$ cat src/rtl/veritune_freq_meter.sv
// Gated frequency counter for a 1-bit audio square wave: synchronise, deglitch,
// count filtered rising edges over a fixed window, then convert the count to BCD.
module veritune_freq_meter #(
  parameter int GATE_CYCLES = 5000000,
  parameter int FILT_LEN    = 4
) (
  input  logic       board_clk,
  input  logic       Reset,
  input  logic       En,
  input  logic       Mic,
  output logic [9:0] Freq_Cnt,
  output logic [3:0] Bcd3,
  output logic [3:0] Bcd2,
  output logic [3:0] Bcd1,
  output logic [3:0] Bcd0,
  output logic       Ovf,
  output logic       Valid,
  output logic       Busy
);

  localparam int TW = (GATE_CYCLES > 1) ? $clog2(GATE_CYCLES) : 1;
  localparam int RW = (FILT_LEN > 1) ? $clog2(FILT_LEN) : 1;
  localparam logic [TW-1:0] TIMER_LAST = TW'(GATE_CYCLES - 1);
  localparam logic [RW-1:0] RUN_LAST   = RW'(FILT_LEN - 1);
  localparam logic [3:0]    ITER_LAST  = 4'd9;

  typedef enum logic [1:0] {
    S_IDLE,
    S_GATE,
    S_CONVERT,
    S_PUBLISH
  } state_t;

  // Input conditioning
  logic          sync_q;
  logic          mic_s_q;
  logic          filt_q;
  logic          filt_d;
  logic [RW-1:0] run_q;
  logic [RW-1:0] run_d;
  logic          rise_d;
  logic          edge_q;

  // Measurement datapath
  state_t        state_q;
  logic [TW-1:0] timer_q;
  logic [9:0]    cnt_q;
  logic [9:0]    cnt_d;
  logic          sat_q;
  logic          sat_d;
  logic [9:0]    bin_q;
  logic [11:0]   bcd_q;
  logic [11:0]   bcd_adj;
  logic [12:0]   dd_step;
  logic [3:0]    iter_q;

  // Published results
  logic [9:0]    freq_q;
  logic          bcd3_q;
  logic [3:0]    bcd2_q;
  logic [3:0]    bcd1_q;
  logic [3:0]    bcd0_q;
  logic          ovf_q;
  logic          valid_q;
  logic          busy_q;

  // The level flips only once mic_s has disagreed for FILT_LEN cycles in a row.
  always_comb begin
    filt_d = filt_q;
    run_d  = '0;
    rise_d = 1'b0;
    if (mic_s_q != filt_q) begin
      if (run_q == RUN_LAST) begin
        filt_d = mic_s_q;
        rise_d = mic_s_q;
      end else begin
        run_d = run_q + RW'(1);
      end
    end
  end

  always_ff @(posedge board_clk or posedge Reset) begin
    if (Reset) begin
      sync_q  <= 1'b0;
      mic_s_q <= 1'b0;
      filt_q  <= 1'b0;
      run_q   <= '0;
      edge_q  <= 1'b0;
    end else begin
      sync_q  <= Mic;
      mic_s_q <= sync_q;
      filt_q  <= filt_d;
      run_q   <= run_d;
      edge_q  <= rise_d;
    end
  end

  always_comb begin
    cnt_d = cnt_q;
    sat_d = sat_q;
    if (edge_q) begin
      if (cnt_q == 10'd1023) begin
        sat_d = 1'b1;
      end else begin
        cnt_d = cnt_q + 10'd1;
      end
    end
  end

  // Shift-add-3: only units..hundreds need correcting; thousands never exceeds 1.
  genvar gi;
  generate
    for (gi = 0; gi < 3; gi++) begin : g_adj
      assign bcd_adj[gi*4 +: 4] = (bcd_q[gi*4 +: 4] >= 4'd5) ?
                                  bcd_q[gi*4 +: 4] + 4'd3 : bcd_q[gi*4 +: 4];
    end
  endgenerate

  assign dd_step = {bcd_adj, bin_q[9]};

  always_ff @(posedge board_clk or posedge Reset) begin
    if (Reset) begin
      state_q <= S_IDLE;
      timer_q <= '0;
      cnt_q   <= '0;
      sat_q   <= 1'b0;
      bin_q   <= '0;
      bcd_q   <= '0;
      iter_q  <= '0;
      freq_q  <= '0;
      bcd3_q  <= 1'b0;
      bcd2_q  <= '0;
      bcd1_q  <= '0;
      bcd0_q  <= '0;
      ovf_q   <= 1'b0;
      valid_q <= 1'b0;
      busy_q  <= 1'b0;
    end else begin
      case (state_q)
        S_IDLE: begin
          valid_q <= 1'b0;
          if (En) begin
            state_q <= S_GATE;
            timer_q <= '0;
            cnt_q   <= '0;
            sat_q   <= 1'b0;
            busy_q  <= 1'b1;
          end
        end

        S_GATE: begin
          if (!En) begin
            state_q <= S_IDLE;
            busy_q  <= 1'b0;
          end else begin
            cnt_q <= cnt_d;
            sat_q <= sat_d;
            if (timer_q == TIMER_LAST) begin
              // cnt_d already includes a pulse landing on the final gate cycle.
              state_q <= S_CONVERT;
              bin_q   <= cnt_d;
              bcd_q   <= '0;
              iter_q  <= '0;
            end else begin
              timer_q <= timer_q + TW'(1);
            end
          end
        end

        S_CONVERT: begin
          bin_q  <= {bin_q[8:0], 1'b0};
          bcd_q  <= dd_step[11:0];
          iter_q <= iter_q + 4'd1;
          if (iter_q == ITER_LAST) begin
            state_q <= S_PUBLISH;
            freq_q  <= cnt_q;
            bcd3_q  <= dd_step[12];
            bcd2_q  <= dd_step[11:8];
            bcd1_q  <= dd_step[7:4];
            bcd0_q  <= dd_step[3:0];
            ovf_q   <= sat_q;
            valid_q <= 1'b1;
            busy_q  <= 1'b0;
          end
        end

        S_PUBLISH: begin
          valid_q <= 1'b0;
          if (En) begin
            state_q <= S_GATE;
            timer_q <= '0;
            cnt_q   <= '0;
            sat_q   <= 1'b0;
            busy_q  <= 1'b1;
          end else begin
            state_q <= S_IDLE;
          end
        end

        default: begin
          state_q <= S_IDLE;
          valid_q <= 1'b0;
          busy_q  <= 1'b0;
        end
      endcase
    end
  end

  assign Freq_Cnt = freq_q;
  assign Bcd3     = {3'b000, bcd3_q};
  assign Bcd2     = bcd2_q;
  assign Bcd1     = bcd1_q;
  assign Bcd0     = bcd0_q;
  assign Ovf      = ovf_q;
  assign Valid    = valid_q;
  assign Busy     = busy_q;

endmodule

$ cat config.mk
export PLATFORM = ihp-sg13g2
export DESIGN_NAME = veritune_freq_meter
export DESIGN_NICKNAME = d
export VERILOG_FILES = /design/src/rtl/veritune_freq_meter.sv
export SDC_FILE = /design/constraint.sdc
export NUM_CORES = 1
export LEC_CHECK = 0
export ABC_AREA = 1
export ABC_CLOCK_PERIOD_IN_PS = 3300
export BUFFER_PORTS_ARGS = -buffer_cell sg13g2_buf_2
export CELL_PAD_IN_SITES_DETAIL_PLACEMENT = 0
export CELL_PAD_IN_SITES_GLOBAL_PLACEMENT = 1
export CORE_MARGIN = 30
export CORE_UTILIZATION = 35
export DETAILED_ROUTE_END_ITERATION = 12
export HOLD_SLACK_MARGIN = 0.15
export MAX_ROUTING_LAYER = Metal4
export PLACE_DENSITY = 0.62
export SYNTH_ARGS = -nofsm -noshare
export SYNTH_HDL_FRONTEND = slang
export SYNTH_SLANG_ARGS = --single-unit
$ cat constraint.sdc
create_clock -name board_clk -period 3.3 [get_ports board_clk]
set_input_delay 0.165 -clock board_clk [delete_from_list [all_inputs] [get_ports board_clk]]
set_output_delay 0.165 -clock board_clk [all_outputs]
set_load 0.01 [all_outputs]
==> metrics <==
port bufs 29; largest net degree at the start of global routing 17; first-pass GRT wire length 22.29 mm; crit path DAT 1.84 ns; core region area between 20,000 and 25,000 um^2; synthesized cell area approximately 8000 um^2; number of nets in the layout 571; min-delay src sync_q; Mapped Cells 504; DP Area approximately 8400 um^2; CTS sink count 94; Comb pwr share roughly 8.9%; Area contributors post-synth dfrbpq_1 (57%), o21ai_1 (9.0%), nand2_1 (7.4%), inv_1 (4.4%), nor2_1 (4.0%); Clk pwr share between 30% and 40%; vias per cell between 6 and 7; Max-Cap Viols 0; Worst slew margin between 80 and 90%; period utilisation layout 50.89%; Synth Warn # 1; Post-CTS Setup Inserts 0; initial DRC count 104; Die Ht around 210 um; gr ovfl total 0; Distinct cells, synth 27; CTS max path bufs 2; failing checks fanout limit; Metal4 WL post-DR 118 um; wl on Metal2 between 7 and 8 mm; Reg-to-Reg End Freq_Cnt[3]; clock slew at reported path FFs 0.03 ns; CP Max Fanout 8; most common cell after layout, fill and taps aside dfrbpq_1; CTS tree built; number of gates resized after CTS 0; hold bufs inserted after CTS 2; VDD IR max ~4.6 mV; slew of the pin with the lowest slew margin 0.3685 ns; CTS root buf buf_8; Via Count approximately 3,400; Data required, critical path around 3.5 ns; most frequent cells in the layout dfrbpq_1 (94), nand2_1 (82), o21ai_1 (80); Design Area, Final between 9000 and 10,000 um^2; drt wl/cell about 24 um; total internal power about 2.5 mW; CP endpoint kind flop; dpl hpwl approximately 11 mm; share of the synthesized area in the top cell type a little under three fifths; fmax a little under 600 MHz; Synth area leader dfrbpq_1; Area growth syn-to-layout 13.79%; setup TNS 0 ns; Reg area about 4600 um^2; static leakage between 900 and 1000 nW; Metal3 WL post-DR 6.418 mm; max-fanout violation count 1; Routed Antenna Nets 0; Slew Viols, Final 0; Clk Latency, worst-skew pair around 0.30 ns; Die Width approximately 210 um; Die Footprint 44,900 um^2; multi-input logic area ~2900 um^2; fraction of layout cells with a size suffix above 1 a little under an eighth; number of global-route vias before repair about 3,700; Final setup viols 0; Syn Area/Cell 16.02 um^2; Initial Util a little over a third; io pins 33; total iterations of the first detailed-routing run 4; Critical Path Start Type input pin; Routability Congestion 0.6126; post-layout minimum cycle time roughly 1.7 ns; initial antenna violation count 0; Yosys reg bits 94; final hold slack 0.1919 ns; Sw Ratio approximately 18%; # rows 40; total track usage under 10%; fillers around 1,400; reg2reg setup slack roughly 1.7 ns; P_sw 0.5706 mW; RSZ-0062 raised after global routing no; post-synthesis sequential area ratio around 57%; DRC 0; H-tree lvl count 4; final hold violation count 0; final setup skew roughly 0.0038 ns; Worst Hold End mic_s_q; final wirelength 13.71 mm; diodes inserted 0; PwrDens about 340 nW/um^2; Reg power frac between 50% and 60%; type of the worst setup path input pin to flop; hold depth 0; Worst R2R Start state_q[1]; FF-to-FF path depth 9; CTS Buf Count 17; Hold Path Class flop to flop; tap cell count 0; outcome complete, but fails checks
## power by group through the flow
stage | clock [mW] | sequential, mW | combinational [mW]
after CTS | 1.09 | 1.76 | 0.281
after floorplan | 0 | 1.77 | 0.202
final | 1.07 | 1.76 | 0.276
after global routing | 1.12 | 1.77 | 0.315
after detailed placement | 0 | 1.78 | 0.276
after global placement | 0 | 1.78 | 0.275
## flip-flops by register name, indices dropped and copies added, names as in the netlist, 4 cells and up
register	count
cnt_q	10
iter_q	4
Freq_Cnt	10
Bcd2	4
timer_q	23
Bcd1	4
bin_q	10
bcd_q	12
Bcd0	4
## cell usage after synthesis
master / number
tielo: 1
xnor2_1: 8
and2_1: 3
o21ai_1: 80
buf_8: 1
buf_1: 14
nand2_1: 82
nor3_2: 4
a21o_1: 3
buf_2: 3
inv_1: 66
a22oi_1: 7
dfrbpq_1: 94
mux2_1: 10
inv_2: 2
a21oi_1: 26
nand2b_1: 3
nor2_1: 44
nor3_1: 11
nand3b_1: 1
nor2_2: 3
nand4_1: 5
nand2_2: 7
buf_4: 2
nor2b_1: 5
nor2b_2: 2
nand3_1: 17
## per-layer routing
layer / vias to the layer above / global-route usage (%) / part of all wire [%]
Metal4: 0 / 0 / 0.86
Metal2: 1565 / 10.09 / 52
Metal5: - / - / 0
Metal1: 1837 / - / -
Metal3: 36 / 7.257 / 47
## logic make-up (layout without fill, tap and decap cells)
| logic type | after synthesis | in the layout | synth area share (%) |
|---|---|---|---|
| other | 1 | 3 | 0.08987 |
| AND/OR/NAND/NOR | 187 | 187 | 19.01 |
| buffers and inverters | 88 | 149 | 6.875 |
| multiplexers | 10 | 10 | 2.247 |
| flip-flops | 94 | 94 | 57.02 |
| AO/OA/AOI/OAI | 116 | 116 | 13.32 |
| XOR/XNOR | 8 | 8 | 1.438 |
## how the worst max path moves through the flow
stage	endpoint	cells after the start	start
2_1_floorplan	Bcd0[0]	1	Reset
3_5_place_dp	Freq_Cnt[3]	9	state_q[1]
4_1_cts	timer_q[9]	10	En
3_3_place_gp	bcd_q[8]	8	timer_q[7]
5_1_grt	bcd_q[8]	8	timer_q[8]
6_report	timer_q[9]	10	En
## critical path: stages
cell           delay, ns
dlygate4sd3_1       0.34
buf_2               0.09
inv_1               0.09
nor2_1              0.32
nand2_2             0.27
inv_1               0.12
nand2_1             0.09
nor2b_1             0.15
a21oi_1             0.10
nor3_1              0.09
## layout make-up
class,count,share of cell area [%]
Timing Repair Buffer,62,5.666
Clock inverter,2,0.1185
Tie cell,3,0.2369
Sequential cell,94,50.11
Multi-Input combinational cell,321,31.65
Clock buffer,17,8.154
Inverter,68,4.067
## per-stage QoR
stage                     setup slack [ns]  total power, mW  std cells  utilization [%]
final                                1.621            3.106        567            40.20
after global routing                 1.413            3.214        567            40.20
after CTS                            1.605            3.132        567            40.20
after detailed placement             1.625            2.055        546            36.73
after global placement               1.618            2.051        546            36.73
after floorplan                      1.306            1.974        506                -
(Power assumes the default switching activity.)
